$ cat src/rtl/score_keeper.sv
// Score keeper for a tower-stacking game: survival ticks, perfect-drop combos,
// packed-BCD score with saturation, and a high score latched when a game ends.
module score_keeper #(
   parameter int DIGITS    = 4,
   parameter int TICK_DIV  = 50000000,
   parameter int MAX_COMBO = 7
) (
   input  logic                work_clk,
   input  logic                rst_n,
   input  logic [1:0]          scene,
   input  logic                drop_ok,
   input  logic                drop_perfect,
   output logic [4*DIGITS-1:0] score,
   output logic [4*DIGITS-1:0] high_score,
   output logic [2:0]          combo,
   output logic                new_record,
   output logic                saturated,
   output logic [1:0]          state
);

   localparam int                  PW         = $clog2(TICK_DIV);
   localparam logic [PW-1:0]       PRESC_LAST = PW'(TICK_DIV - 1);
   localparam logic [2:0]          COMBO_MAX  = 3'(MAX_COMBO);
   localparam logic [4*DIGITS-1:0] ALL_NINES  = {DIGITS{4'h9}};

   typedef enum logic [1:0] {
      MENU  = 2'd0,
      PLAY  = 2'd1,
      OVER  = 2'd2,
      PAUSE = 2'd3
   } state_t;

   state_t              state_q;
   state_t              state_d;
   logic [PW-1:0]       presc_q;
   logic [PW-1:0]       presc_d;
   logic [4*DIGITS-1:0] score_d;
   logic [4*DIGITS-1:0] high_d;
   logic [4*DIGITS-1:0] sum_bcd;
   logic [2:0]          combo_d;
   logic                nr_d;
   logic                sat_d;
   logic                in_play;
   logic                new_game;
   logic                game_end;
   logic                tick;
   logic                drop;
   logic [3:0]          drop_pts;
   logic [3:0]          inc;
   logic [3:0]          carry;
   logic [4:0]          dsum;

   assign state = state_q;

   always_ff @(posedge work_clk) begin
      if (!rst_n) begin
         state_q <= MENU;
      end else begin
         state_q <= state_d;
      end
   end

   // The state simply follows scene; entry actions decode (old state, scene).
   always_comb begin
      state_d  = state_t'(scene);
      in_play  = (state_q == PLAY);
      new_game = (state_d == PLAY) && ((state_q == MENU) || (state_q == OVER));
      game_end = (state_d == OVER) && ((state_q == PLAY) || (state_q == PAUSE));
   end

   always_comb begin
      tick     = in_play && (presc_q == PRESC_LAST);
      drop     = in_play && drop_ok;
      drop_pts = 4'd0;
      combo_d  = combo;
      presc_d  = presc_q;
      if (in_play) begin
         presc_d = tick ? '0 : presc_q + PW'(1);
      end
      if (drop) begin
         if (drop_perfect) begin
            drop_pts = {1'b0, combo} + 4'd1;
            combo_d  = (combo >= COMBO_MAX) ? COMBO_MAX : combo + 3'd1;
         end else begin
            drop_pts = 4'd1;
            combo_d  = 3'd0;
         end
      end
      inc = {3'b000, tick} + drop_pts;

      // Increment never exceeds 9, so one pass of single-digit BCD adds suffices.
      sum_bcd = '0;
      dsum    = '0;
      carry   = inc;
      for (int i = 0; i < DIGITS; i++) begin
         dsum = {1'b0, score[4*i +: 4]} + {1'b0, carry};
         if (dsum > 5'd9) begin
            sum_bcd[4*i +: 4] = 4'(dsum - 5'd10);
            carry             = 4'd1;
         end else begin
            sum_bcd[4*i +: 4] = dsum[3:0];
            carry             = 4'd0;
         end
      end

      score_d = score;
      sat_d   = saturated;
      nr_d    = new_record;
      high_d  = high_score;
      if ((inc != 4'd0) && !saturated) begin
         if (carry != 4'd0) begin
            score_d = ALL_NINES;
            sat_d   = 1'b1;
         end else begin
            score_d = sum_bcd;
            sat_d   = (sum_bcd == ALL_NINES);
         end
      end

      if (new_game) begin
         score_d = '0;
         combo_d = 3'd0;
         presc_d = '0;
         sat_d   = 1'b0;
         nr_d    = 1'b0;
      end

      // Valid packed BCD orders the same as plain binary, so a binary compare works.
      if (game_end && (score_d > high_score)) begin
         high_d = score_d;
         nr_d   = 1'b1;
      end
   end

   always_ff @(posedge work_clk) begin
      if (!rst_n) begin
         presc_q    <= '0;
         score      <= '0;
         high_score <= '0;
         combo      <= 3'd0;
         new_record <= 1'b0;
         saturated  <= 1'b0;
      end else begin
         presc_q    <= presc_d;
         score      <= score_d;
         high_score <= high_d;
         combo      <= combo_d;
         new_record <= nr_d;
         saturated  <= sat_d;
      end
   end

endmodule

$ cat config.mk
export PLATFORM = ihp-sg13g2
export DESIGN_NAME = score_keeper
export DESIGN_NICKNAME = d
export VERILOG_FILES = /design/src/rtl/score_keeper.sv
export SDC_FILE = /design/constraint.sdc
export NUM_CORES = 1
export LEC_CHECK = 0
export BUFFER_PORTS_ARGS = -buffer_cell sg13g2_buf_4
export CORE_AREA = 18 18 139 142
export DETAILED_ROUTE_END_ITERATION = 6
export DIE_AREA = 0 0 157 160
export PLACE_DENSITY = 0.86
export SETUP_SLACK_MARGIN = 0.5
export SYNTH_ARGS = -nofsm -noshare
export SYNTH_HDL_FRONTEND = slang
export SYNTH_SLANG_ARGS = --single-unit
$ cat constraint.sdc
create_clock -name work_clk -period 5.6 [get_ports work_clk]
set_input_delay 0 -clock work_clk [delete_from_list [all_inputs] [get_ports work_clk]]
set_output_delay 0 -clock work_clk [all_outputs]
set_load 0.02 [all_outputs]
* Word-level counts from Yosys, hierarchy flattened
Cells that the tools add are included.
** Cells by class
- Multiplexer cells :: 19
- $lt $le $gt $ge :: 6
- Bitwise logic cells :: 1
- Add/subtract/negate cells :: 12
- Equal/unequal tests :: 7
- Reductions and logical operators :: 14
** Operators by type and width (count)
- 2-to-1 mux 16 bit :: 3
- adder 26 x 1 -> 26 bit, second input constant :: 1
- == test 26 bit, second input constant :: 1
- 2-to-1 mux 26 bit :: 1
- 2-to-1 mux 4 bit :: 6
- > comparator 5 x 4 -> 1 bit, second input constant :: 4
- == test 16 bit, second input constant :: 1
- > comparator 16 bit :: 1
- subtractor 4 bit, second input constant :: 4
- adder 4 x 1 -> 5 bit :: 3
- nonzero test 4 bit :: 2
- 2-to-1 mux 1 bit :: 7
- == test 2 bit, second input constant :: 3
- logical AND 1 bit :: 6
- 2-to-1 mux 3 bit :: 2
- adder 4 x 4 -> 5 bit :: 1
- adder 1 x 4 -> 4 bit :: 1
- adder 3 x 1 -> 4 bit, second input constant :: 1
- == test 2 x 1 -> 1 bit, second input constant :: 2
- adder 3 x 1 -> 3 bit, second input constant :: 1
- >= comparator 3 bit, second input constant :: 1
- logical NOT 2 bit :: 1
- logical OR 1 bit :: 2
- nonzero test 2 bit :: 1
- 3 further kinds :: 3
** Word-level totals
- Word-level logic and storage cells :: 66
- Output and inout bits :: 39
- Bits of input ports :: 6
- Bits in registers :: 65

* Depth between registers and ports, before layout
Gate-level depths: netlist of run 1.
- Depth after elaboration :: 23
- Mapped depth :: 23
- Gate-level depth less buffers :: 17

* Worst setup path after synthesis of run 1
No wires, ideal clock.
- Path kind :: register to register
- Start point :: reg state_q[0] (netlist: state[0])
- End point :: reg high_score[5]
- Setup slack :: 2.346 ns
- Arrival time :: 3.132 ns
- Setup time :: 0.122 ns
- Period minus slack after synthesis :: 3.254 ns
- Path buffers :: 4
- Stages on the path, launching flop included :: 22
- Data required time :: 5.478 ns
- Cell sequence :: dfrbpq_1 > nand2b_1 > nor3_2 > nand2_1 > or4_1 > buf_4 > xnor2_1 > mux4_1 > buf_2 > nor2_1 > or4_1 > buf_2 > nand2_1 > a221oi_1 > or3_1 > and4_2 > nand4_1 > a21oi_2 > or3_1 > and2_1 > buf_8 > mux2_1
** Between the ends
- Longest elaborated chain between the ends :: 22
- Elaborated cells between the ends (all ways) :: 40
- Classes of those cells :: add/sub: 9; order compare: 5; eq/ne: 3; mux: 12; reduce/logical: 11
** Ends and longest elaborated chain
- start: declaration :: RTL line 33 : state_t state_q;
- start signal: assignment :: RTL line 59 : state_q <= state_d;
- == test 2 x 1 -> 1 bit :: RTL line 66, 68
- logical AND 1 bit :: RTL line 73 : drop = in_play && drop_ok;
- 2-to-1 mux 4 bit :: RTL line 80 : if (drop) begin
- adder 1 x 4 -> 4 bit :: RTL line 89 : inc = {3'b000, tick} + drop_pts;
- adder 4 x 4 -> 5 bit :: RTL line 96 : dsum = {1'b0, score[4*i +: 4]} + {1'b0, carry};
- > comparator 5 x 4 -> 1 bit :: RTL line 97 : if (dsum > 5'd9) begin
- 2-to-1 mux 1 bit :: RTL line 97
- adder 4 x 1 -> 5 bit :: RTL line 96
- [... 6 more ...]
- > comparator 5 x 4 -> 1 bit :: RTL line 97
- 2-to-1 mux 1 bit :: RTL line 97
- nonzero test 4 bit :: RTL line 111 : if (carry != 4'd0) begin
- 2-to-1 mux 16 bit :: RTL line 111
- 2-to-1 mux 16 bit :: RTL line 110 : if ((inc != 4'd0) && !saturated) begin
- 2-to-1 mux 16 bit :: RTL line 120 : if (new_game) begin
- > comparator 16 bit :: RTL line 129 : if (game_end && (score_d > high_score)) begin
- logical AND 1 bit :: RTL line 129
- end signal: assignment :: RTL line 146 : high_score <= high_d;
- end: declaration :: RTL line 14 : output logic [4*DIGITS-1:0] high_score,
Parallel ways exist; a longest one is shown, timed or not.
A chain may end at the register's enable or synchronous reset.

* Worst setup path after layout of run 1
- Start point :: reg state_q[0] (netlist: state[0])
- End point :: reg high_score[7]
Same word-level chain as after synthesis.

==> out/summary.txt, run 1 <==
status = finished with violations
failing checks = fanout limit
final hold vios = 0
Gate power share = 6.0%
HP Start = drop_ok
n_diodes = 0
Net count, final = 802
worst slack, placed = 1650 ps
# DRC = 0
R2R Path Start = state[0]
Slew HR = 76.6%
critical path peak fanout = 8
worst-margin pin slew = 588 ps
placed cell count = 773
clock tree root buffer cell = buf_4
clk buf depth = 2
Final Core Density = 73.7%
1st-pass router iterations = 4
Chip Height = 160 µm
Worst Setup SP = state[0]
Clock Sinks = 65
Final Max Slew Viols = 0
Syn Area/Cell = 13.6 µm²
mapped cell area = 9280 µm²
Tightest Hold Check Type = primary input to flop
wire length on Metal3 = 8650 µm
Seq cells post-synth = 65
WL final = 20200 µm
GPL Wtd Cong = 0.527
CTS tree = built
power consumption = 1.07 mW
CTS Buf Count = 17
RSZ-0062 raised after global routing = false
Rows = 32
global-route wire length before repair = 32900 µm
vias in the first global route = 5186
Detailed Place HPWL = 15800 µm
Sw Share = 18.3%
Cell Pwr Density = 99.9 nW/µm²
number of nets with antenna violations after routing = 0
CP Data Required Time = 5820 ps
share of cells above drive strength 1 = 9.64%
wire length on Metal4 = 1460 µm
die area = 25100 µm²
area post-placement = 10200 µm²
io pins = 45
area delta synth->final = 15.7%
Non-Filler Instances = 809
n_taps = 0
final instance area = 10700 µm²
final worst path period share = 74.9%
VDD IR max = 2450 µV
setup ws final = 1410 ps
GRT Overall Usage = 11.2%
startpoint type of the worst setup path = flop
Clock transition at path regs = 40 ps
largest net degree at the start of global routing = 17
post-DR wirelength/cell = 25.0 µm
r2r worst-path depth = 18
Min-Delay Path Depth = 4
number of port buffers = 44
Die X = 157 µm
uppermost layer routed = Metal5
grt ovf = 0
Worst EP arrival = 4410 ps
Initial Utilization = 63.7%
Sequential Power Share = 59.1%
initial antenna violation count = 0
post-synthesis cell type count = 39
Hold-fix buffers, CTS = 4
hold slack = 35.4 ps
Metal2 WL = 10000 µm
H-tree depth = 4
Fin Clk Skew = 6.08 ps
Switch Pwr = 0.196 mW
setup repair bufs after CTS = 0
CP Capture Type = flop
via count = 5332
clock power share = 34.9%
sequential element share of the synthesized area = 34.3%
core area = 14600 µm²
synth warn = 1
DR vias/cell = 6.59
Syn Inst Count = 681
max-fanout violation count = 1
max-cap viol count = 0
first-iteration detailed-routing DRC count = 575
Fmax achieved = 238 MHz
setup violators final = 0
Int Pwr = 0.876 mW
post_cts resized = 0
setup total negative slack = 0 ps
Setup CP Type = flop to flop
Worst-Skew Late Latency = 340 ps
post-layout min period = 4190 ps
Lkg Pwr = 302 nW
cells in the final DEF, fill, tap and decap left out, drive strengths merged:
cell type,Yosys,routed
or2,15,15
dfrbpq,65,65
or3,3,3
a221oi,13,13
and2,20,20
buf,54,99
a22oi,11,11
nand2b,14,14
nor3,41,41
nor2,89,89
and3,10,10
a21oi,44,44
mux4,2,2
nand3b,10,10
and4,14,14
xnor2,28,28
inv,31,46
mux2,9,9
xor2,13,13
nor4,19,19
tiehi,1,65
or4,9,9
o21ai,39,39
nand4,12,12
nand3,27,27
a21o,25,25
nand2,52,52
nor2b,11,11
dlygate4sd3,0,4
cell families after synthesis:
kind of cell / share of synthesized area (%)
buffers and inverters: 6.77
xor gates and xnor gates: 6.42
DFF: 34.3
muxes: 2.58
and+or+nand+nor: 34.7
other: 0.0782
AOI/OAI and AO/OA: 15.2
cells in the mapped netlist, drive strengths merged:
cell	number	area, µm²
a21o	25	318
a21oi	44	426
a221oi	13	189
a22oi	11	119
and2	20	181
and3	10	127
and4	14	205
buf	54	459
dfrbpq	65	3180
inv	31	169
mux2	9	163
mux4	2	76.2
nand2	52	381
nand2b	14	132
nand3	27	245
nand3b	10	127
nand4	12	131
nor2	89	650
nor2b	11	99.8
nor3	41	394
nor4	19	240
o21ai	39	354
or2	15	136
or3	3	38.1
or4	9	131
tiehi	1	7.26
xnor2	28	406
xor2	13	189
power by group through the flow:
stage / registers [mW] / clock network, mW / logic, mW
2_1_floorplan: 0.640 / 0 / 0.0440
3_3_place_gp: 0.640 / 0 / 0.0584
3_5_place_dp: 0.640 / 0 / 0.0601
4_1_cts: 0.634 / 0.378 / 0.0626
5_1_grt: 0.633 / 0.402 / 0.0707
6_report: 0.634 / 0.374 / 0.0647
cell type report:
type	count	area, µm²
inverters	31	169
fillers	663	3840
clock buffers	17	392
clock inverters	15	81.6
multi-input cells	530	5460
tie cells	65	472
flip-flops and latches	65	3180
repair buffers	86	980
sequential cells by signal (all words and copies together) (netlist names):
register    count
combo           3
high_score     16
new_record      1
presc_q        26
saturated       1
score          16
state           2
layer usage:
| layer | vias to the layer above | track usage (%) |
|---|---|---|
| Metal4 | 17 | 0.444 |
| Metal2 | 2419 | 28.4 |
| Metal3 | 292 | 17.2 |
| Metal1 | 2604 | - |
| Metal5 | - | 0 |
final timing paths:
kind                         to  slack (ps)
setup reg to reg  high_score[7]        1410
hold reg to reg      new_record         300
hold / removal         combo[1]          40
setup / recovery  high_score[7]        1410
worst max-delay path: stages (launching register included):
cell and delay, ps:
dfrbpq_1 250, nand2b_1 110, nor3_2 240, nand4_1 360, xor2_1 280, a221oi_1 320, nand3b_1 160, a21oi_2 70
buf_1 140, or4_1 280, a221oi_1 340, nand2_1 230, mux2_1 180, nor4_1 250, and4_1 250, a21oi_2 110
a21oi_2 130, buf_1 190, a21o_1 150
Note: power is estimated with default switching activity, not from simulation.
==> run 2: changes to the inputs <==
--- a/config.mk
+++ b/config.mk
@@ -5,11 +5,12 @@
 export SDC_FILE = /design/constraint.sdc
 export NUM_CORES = 1
 export LEC_CHECK = 0
+export ABC_AREA = 1
 export BUFFER_PORTS_ARGS = -buffer_cell sg13g2_buf_4
-export CORE_AREA = 18 18 139 142
+export CORE_AREA = 18 18 137 140
 export DETAILED_ROUTE_END_ITERATION = 6
-export DIE_AREA = 0 0 157 160
-export PLACE_DENSITY = 0.86
+export DIE_AREA = 0 0 155 158
+export PLACE_DENSITY = 0.78
 export SETUP_SLACK_MARGIN = 0.5
 export SYNTH_ARGS = -nofsm -noshare
 export SYNTH_HDL_FRONTEND = slang
==> constraint.sdc (replaced) <==
create_clock -name work_clk -period 3.6 [get_ports work_clk]
set_input_delay 0 -clock work_clk [delete_from_list [all_inputs] [get_ports work_clk]]
set_output_delay 0 -clock work_clk [all_outputs]
set_load 0.02 [all_outputs]
==> run 2 against run 1 <==
  * The run still ends with fanout limit unresolved
  * Synthesized cell count decreased by 14%
  * Combinational power rose to 2.6 times the previous value
  * Via count fell by 17%
  * Critical endpoint is now high_score[15]
  * Largest power group unchanged
==> out/summary.txt, run 2 <==
critical path's slowest cell = dfrbpq_2
GPL Wtd Cong = 0.483 (-8.5%)
Slew HR = 83.1% (+6.5 points)
setup violators final = 0 (unchanged)
cell with the most instances after synthesis = nand2_1
power consumption = 1.75 mW (+63%)
Setup CP Type = flop to flop
Fmax achieved = 288 MHz (+21%)
n_diodes = 0 (unchanged)
biggest regs = presc_q: 26 flops, high_score: 16 flops, score: 16 flops
max-cap viol count = 0 (unchanged)
area post-placement = 8640 µm² (-15%)
first-iteration detailed-routing DRC count = 331 (-42%)
crit-path max cell delay = 210 ps (-150 ps)
r2r worst-path depth = 36 (+18)
final worst path period share = 96.4% (+22 points)
max-fanout violation count = 1 (unchanged)
Detailed Place HPWL = 11600 µm (-27%)
Yosys top cell area share = 42.4% (+8.1 points)
status = finished with violations
# DRC = 0 (unchanged)
CTS tree = built
clock tree root buffer cell = buf_4
Primary FF master, synth = dfrbpq_1
wire length on Metal4 = 1440 µm (-1.1%)
Cell Pwr Density = 175 nW/µm² (+75%)
largest net degree at the start of global routing = 17 (unchanged)
max FFs per register = 26 (unchanged)
Fin Clk Skew = 4.37 ps (-1.71 ps)
H-tree depth = 4 (unchanged)
Clock Sinks = 65 (unchanged)
synth warn = 1 (unchanged)
placed cell count = 699 (-9.6%)
number of port buffers = 44 (unchanged)
number of nets with antenna violations after routing = 0 (unchanged)
CP Capture Type = flop
WL final = 16300 µm (-19%)
Rows = 32 (unchanged)
Final Core Density = 69.7% (-3.9 points)
post-DR wirelength/cell = 20.0 µm (-20%)
global-route wire length before repair = 26100 µm (-21%)
sequential element share of the synthesized area = 42.4% (+8.1 points)
initial antenna violation count = 0 (unchanged)
DR vias/cell = 5.44 (-17%)
RSZ-0062 raised after global routing = true
setup total negative slack = 0 ps (unchanged)
VDD IR max = 2430 µV (-0.70%)
r2r endpoint = high_score[15]
n_taps = 0 (unchanged)
clk buf depth = 2 (unchanged)
largest register by flop count = presc_q
1st-pass router iterations = 4 (unchanged)
Tightest Hold Check Type = primary input to flop
Lkg Pwr = 331 nW (+9.4%)
share of cells above drive strength 1 = 21.4% (+12 points)
grt ovf = 0 (unchanged)
Chip Height = 158 µm (-1.3%)
post-layout min period = 3470 ps (-723 ps)
cell accounting for the most synthesized area = dfrbpq_1
most common cell after layout, fill and taps aside = nand2_1
startpoint type of the worst setup path = flop
die area = 24500 µm² (-2.5%)
vias in the first global route = 4220 (-19%)
Synth area leaders = dfrbpq_1 42%, nand2_1 11%, nor2_1 8.7%, nand3_1 5.7%, inv_1 5.3%
core area = 14300 µm² (-1.6%)
via count = 4447 (-17%)
mapped cell area = 7510 µm² (-19%)
Non-Filler Instances = 817 (+0.99%)
setup slack, reg-to-reg = 130 ps (-1280 ps)
failing checks = fanout limit
Metal2 WL = 8940 µm (-11%)
Die X = 155 µm (-1.3%)
Seq cells post-synth = 65 (unchanged)
Worst-Skew Late Latency = 330 ps (about the same)
worst-margin pin slew = 425 ps (-163 ps)
R2R Path Start = state[0]
Worst Setup SP = state[0]
top cells by count, synth = 114 x nand2_1, 90 x nor2_1, 73 x inv_1
CTS Buf Count = 17 (unchanged)
post-synthesis cell type count = 33 (-15%)
wire length on Metal3 = 5960 µm (-31%)
Final Max Slew Viols = 0 (unchanged)
Initial Utilization = 52.4% (-11 points)
critical path peak fanout = 8 (unchanged)
GRT Overall Usage = 9.32% (-1.9 points)
CP endpoint = high_score[15]
Net count, final = 810 (+1.0%)
final instance area = 10000 µm² (-6.8%)
io pins = 45 (unchanged)
area delta synth->final = 33.2%
Syn Inst Count = 585 (-14%)
final hold vios = 0 (unchanged)
commonest non-fill, non-tap cells in the layout = 99 x nand2_1, 86 x inv_1, 85 x buf_1
Clock transition at path regs = 30 ps (about the same)
Syn Area/Cell = 12.8 µm² (-5.8%)
Worst EP arrival = 3680 ps (-730 ps)
CP Data Required Time = 3810 ps (-2010 ps)
cell mode on critical path = nand2_2
run 2: cell types whose count changed in the layout (fill, tap and decap cells not counted), sizes merged, moves of 20 or more:
cell,previous run,this run
o21ai,39,18
inv,46,90
a21o,25,2
nand2,52,147
a21oi,44,22
nand3,27,47
buf,99,161
run 2: power breakdown:
part	total (mW)	internal (mW)	switching [mW]
registers	1.00	0.995	0.00851
logic	0.171	0.0707	0.100
clock network	0.573	0.347	0.226
run 2: logic make-up (layout without fill, tap and decap cells):
| family | count (synthesis) | count (layout) | share of synthesized area [%] |
|---|---|---|---|
| simple gates | 372 | 372 | 41.9 |
| buf+inv | 88 | 256 | 7.15 |
| flops | 65 | 65 | 42.4 |
| compound gates | 48 | 48 | 6.33 |
| xor+xnor | 11 | 11 | 2.13 |
| other cells | 1 | 65 | 0.0967 |
run 2: worst max-delay path, delay by kind of cell (launching register included):
kind / cells / cell delay [ps]
DFF: 1 / 210
xor gates and xnor gates: 1 / 140
buffers and inverters: 5 / 400
and+or+nand+nor: 27 / 2260
AOI/OAI and AO/OA: 3 / 350
run 2: metrics by stage:
step / hold WS, ps / setup WS (ps)
floorplan: 79.3 / 517
global placement: 154 / 67.9
detailed placement: 153 / -102
CTS: 24.5 / 315
global route: 62.2 / -118
finish: 72.9 / 128
run 2: area by class of cell:
class / count / area (µm²)
clock buffer: 17 / 392
clock inverter: 15 / 81.6
fill: 695 / 4340
inverter: 75 / 419
multi-input combinational: 431 / 3920
sequential: 65 / 3200
tie: 65 / 472
timing repair buffer: 149 / 1520
run 2: metal layers:
layer | vias up | track usage (%) | share of wire (%)
Metal5 | - | 0 | 0
Metal4 | 2 | 0.790 | 8.8
Metal3 | 225 | 12.1 | 36
Metal2 | 1940 | 26.4 | 55
Metal1 | 2280 | - | -
run 2: worst min path at each step:
| stage | from | end | slack (ps) | depth (start not counted) |
|---|---|---|---|---|
| 3_3_place_gp | scene[1] | state[1] | 150 | 3 |
| 3_5_place_dp | scene[0] | state[0] | 150 | 3 |
| 2_1_floorplan | scene[0] | state[0] | 80 | 2 |
| 6_report | drop_perfect | combo[0] | 70 | 6 |
| 4_1_cts | drop_perfect | combo[0] | 20 | 6 |
| 5_1_grt | drop_perfect | combo[0] | 60 | 6 |
run 2: repair_timing:
| action | CTS | global route |
|---|---|---|
| hold endpoints to repair | 14 | 0 |
| gates resized for setup | 27 | 30 |
| hold buffers | 5 | 0 |
| pin swaps | 22 | 25 |
| setup endpoints to repair | 17 | 20 |
| setup buffers | 63 | 18 |
==> run 3: changes to the inputs <==
==> constraint.sdc (replaced) <==
create_clock -name work_clk -period 3.6 [get_ports work_clk]
set_input_delay 0.36 -clock work_clk [delete_from_list [all_inputs] [get_ports work_clk]]
set_output_delay 0.36 -clock work_clk [all_outputs]
set_load 0.02 [all_outputs]
==> run 3 against run 2 <==
  * The run ends with fanout limit, setup timing unresolved
  * Worst hold slack gained 96 ps
  * Cell count grew 3.5%
  * Design area grew 1.6%
  * Global-route usage grew 0.48 points
  * Die area is the same
  * Count of clock-buffer cells in the layout is the same
  * Critical path type unchanged
  * Critical endpoint unchanged
  * Largest cell class unchanged
==> out/summary.txt, run 3 (synthesis results as in run 2) <==
status = finished with violations
failing checks = fanout limit, setup timing
Clock Sinks = 65 (unchanged)
critical path's slowest cell = dfrbpq_1
H-tree depth = 4 (unchanged)
setup violators final = 10 (+10)
biggest regs = presc_q: 26 flops, high_score: 16 flops, score: 16 flops
die area = 24500 µm² (unchanged)
Detailed Place HPWL = 11400 µm (-1.1%)
Chip Height = 158 µm (unchanged)
worst slack, placed = 5.60 ps (+108 ps)
Net count, final = 839 (+3.6%)
WP depth = 38 (+5.6%)
1st-pass router iterations = 4 (unchanged)
Die X = 155 µm (unchanged)
# DRC = 0 (unchanged)
Lkg Pwr = 328 nW (-0.84%)
CP Capture Type = flop
core area = 14300 µm² (unchanged)
clock tree root buffer cell = buf_4
crit-path max cell delay = 180 ps (-30 ps)
Cell Pwr Density = 172 nW/µm² (-1.7%)
n_taps = 0 (unchanged)
placed cell count = 701 (+0.29%)
DR vias/cell = 5.38 (-1.2%)
max-cap viol count = 0 (unchanged)
clk buf depth = 2 (unchanged)
largest net degree at the start of global routing = 17 (unchanged)
area delta synth->final = 35.4%
RSZ-0062 raised after global routing = true
max FFs per register = 26 (unchanged)
n_diodes = 0 (unchanged)
Non-Filler Instances = 846 (+3.5%)
number of nets with antenna violations after routing = 0 (unchanged)
r2r worst-path depth = 38 (+5.6%)
CTS Buf Count = 17 (unchanged)
startpoint type of the worst setup path = flop
power consumption = 1.74 mW (-0.13%)
worst-margin pin slew = 231 ps (-193 ps)
GRT Overall Usage = 9.80% (+0.48 points)
CP Data Required Time = 3810 ps (about the same)
post-layout min period = 3620 ps (+146 ps)
vias in the first global route = 4405 (+4.4%)
GPL Wtd Cong = 0.493 (+2.1%)
critical path peak fanout = 8 (unchanged)
first-iteration detailed-routing DRC count = 308 (-6.9%)
share of cells above drive strength 1 = 20.4% (-0.97 points)
commonest non-fill, non-tap cells in the layout = 121 x buf_1, 97 x nand2_1, 86 x inv_1
Min-Delay Path Depth = 3 (-3)
WL final = 17200 µm (+5.2%)
max-fanout violation count = 1 (unchanged)
CP top delay family = simple AND/OR/NAND/NOR gates
Initial Utilization = 52.4% (unchanged)
Fin Clk Skew = 6.17 ps (+1.80 ps)
number of port buffers = 44 (unchanged)
global-route wire length before repair = 27200 µm (+4.0%)
via count = 4551 (+2.3%)
most common cell after layout, fill and taps aside = buf_1
hold slack = 169 ps (+96.1 ps)
largest register by flop count = presc_q
Worst-Skew Late Latency = 340 ps (about the same)
final instance area = 10200 µm² (+1.6%)
Fmax achieved = 276 MHz (-4.0%)
VDD IR max = 2160 µV (-11%)
final hold vios = 0 (unchanged)
initial antenna violation count = 0 (unchanged)
Hold-fix buffers, CTS = 0 (-5)
setup ws final = -18.0 ps (-146 ps)
post-DR wirelength/cell = 20.3 µm (+1.6%)
Rows = 32 (unchanged)
Slew HR = 90.8% (+7.7 points)
Worst EP arrival = 3830 ps (+150 ps)
Setup CP Type = flop to flop
area post-placement = 8650 µm² (+0.17%)
cell mode on critical path = nand2_2
Clock transition at path regs = 30 ps (about the same)
io pins = 45 (unchanged)
Final Max Slew Viols = 0 (unchanged)
WP buf/inv = 7 (+2)
Tightest Hold Check Type = primary input to flop
final worst path period share = 101% (+4.1 points)
CTS tree = built
grt ovf = 0 (unchanged)
[run 3: cell types whose count changed in the layout (fill, tap and decap cells not counted), sizes merged]
cell,change
buf,+34
dlygate4sd3,-5
[run 3: repair_timing]
item                                    CTS  global route
setup buffers                            96            17
gates cloned                              0             0
endpoints found under the setup margin   17            20
pin swaps                                30            19
resized for setup                        36            18
[run 3: metrics by stage]
step                      setup TNS, ps  util, %
after global routing              -3320     70.9
after floorplan                       0        -
after detailed placement              0     60.3
after CTS                             0     69.5
after global placement                0     60.3
final                              -108     70.9
[run 3: power breakdown]
group	total, mW	switching (mW)	internal (mW)
sequential	1.00	0.00850	0.994
combinational	0.169	0.0996	0.0697
clock	0.572	0.225	0.347
total	1.74	0.333	1.41
[run 3: tightest hold or removal path, delay by kind of cell]
family,cells,cell delay (ps)
buffers and inverters,2,80
AND/OR/NAND/NOR,1,30
[run 3: area by class of cell]
cell class                      instances  area [µm²]
Inverter                               75         419
Fill cell                             663        4180
Multi-Input combinational cell        431        3930
Clock buffer                           17         392
Clock inverter                         15        81.6
Tie cell                               65         472
Timing Repair Buffer                  178        1670
Sequential cell                        65        3190
[run 3: layer usage]
metal | wire length (µm) | vias to the layer above | GRT usage (%)
Metal1 | - | 2339 | -
Metal2 | 9340 | 1982 | 27.0
Metal3 | 6450 | 230 | 13.2
Metal4 | 1390 | 0 | 1.00
Metal5 | 0 | - | 0
[run 3: worst paths after layout]
path | from | endpoint | slack, ps
setup / recovery | presc_q[24] | high_score[15] | -20
hold / removal | scene[1] | state[1] | 170
setup reg to reg | presc_q[24] | high_score[15] | -20
hold reg to reg | new_record | new_record | 310
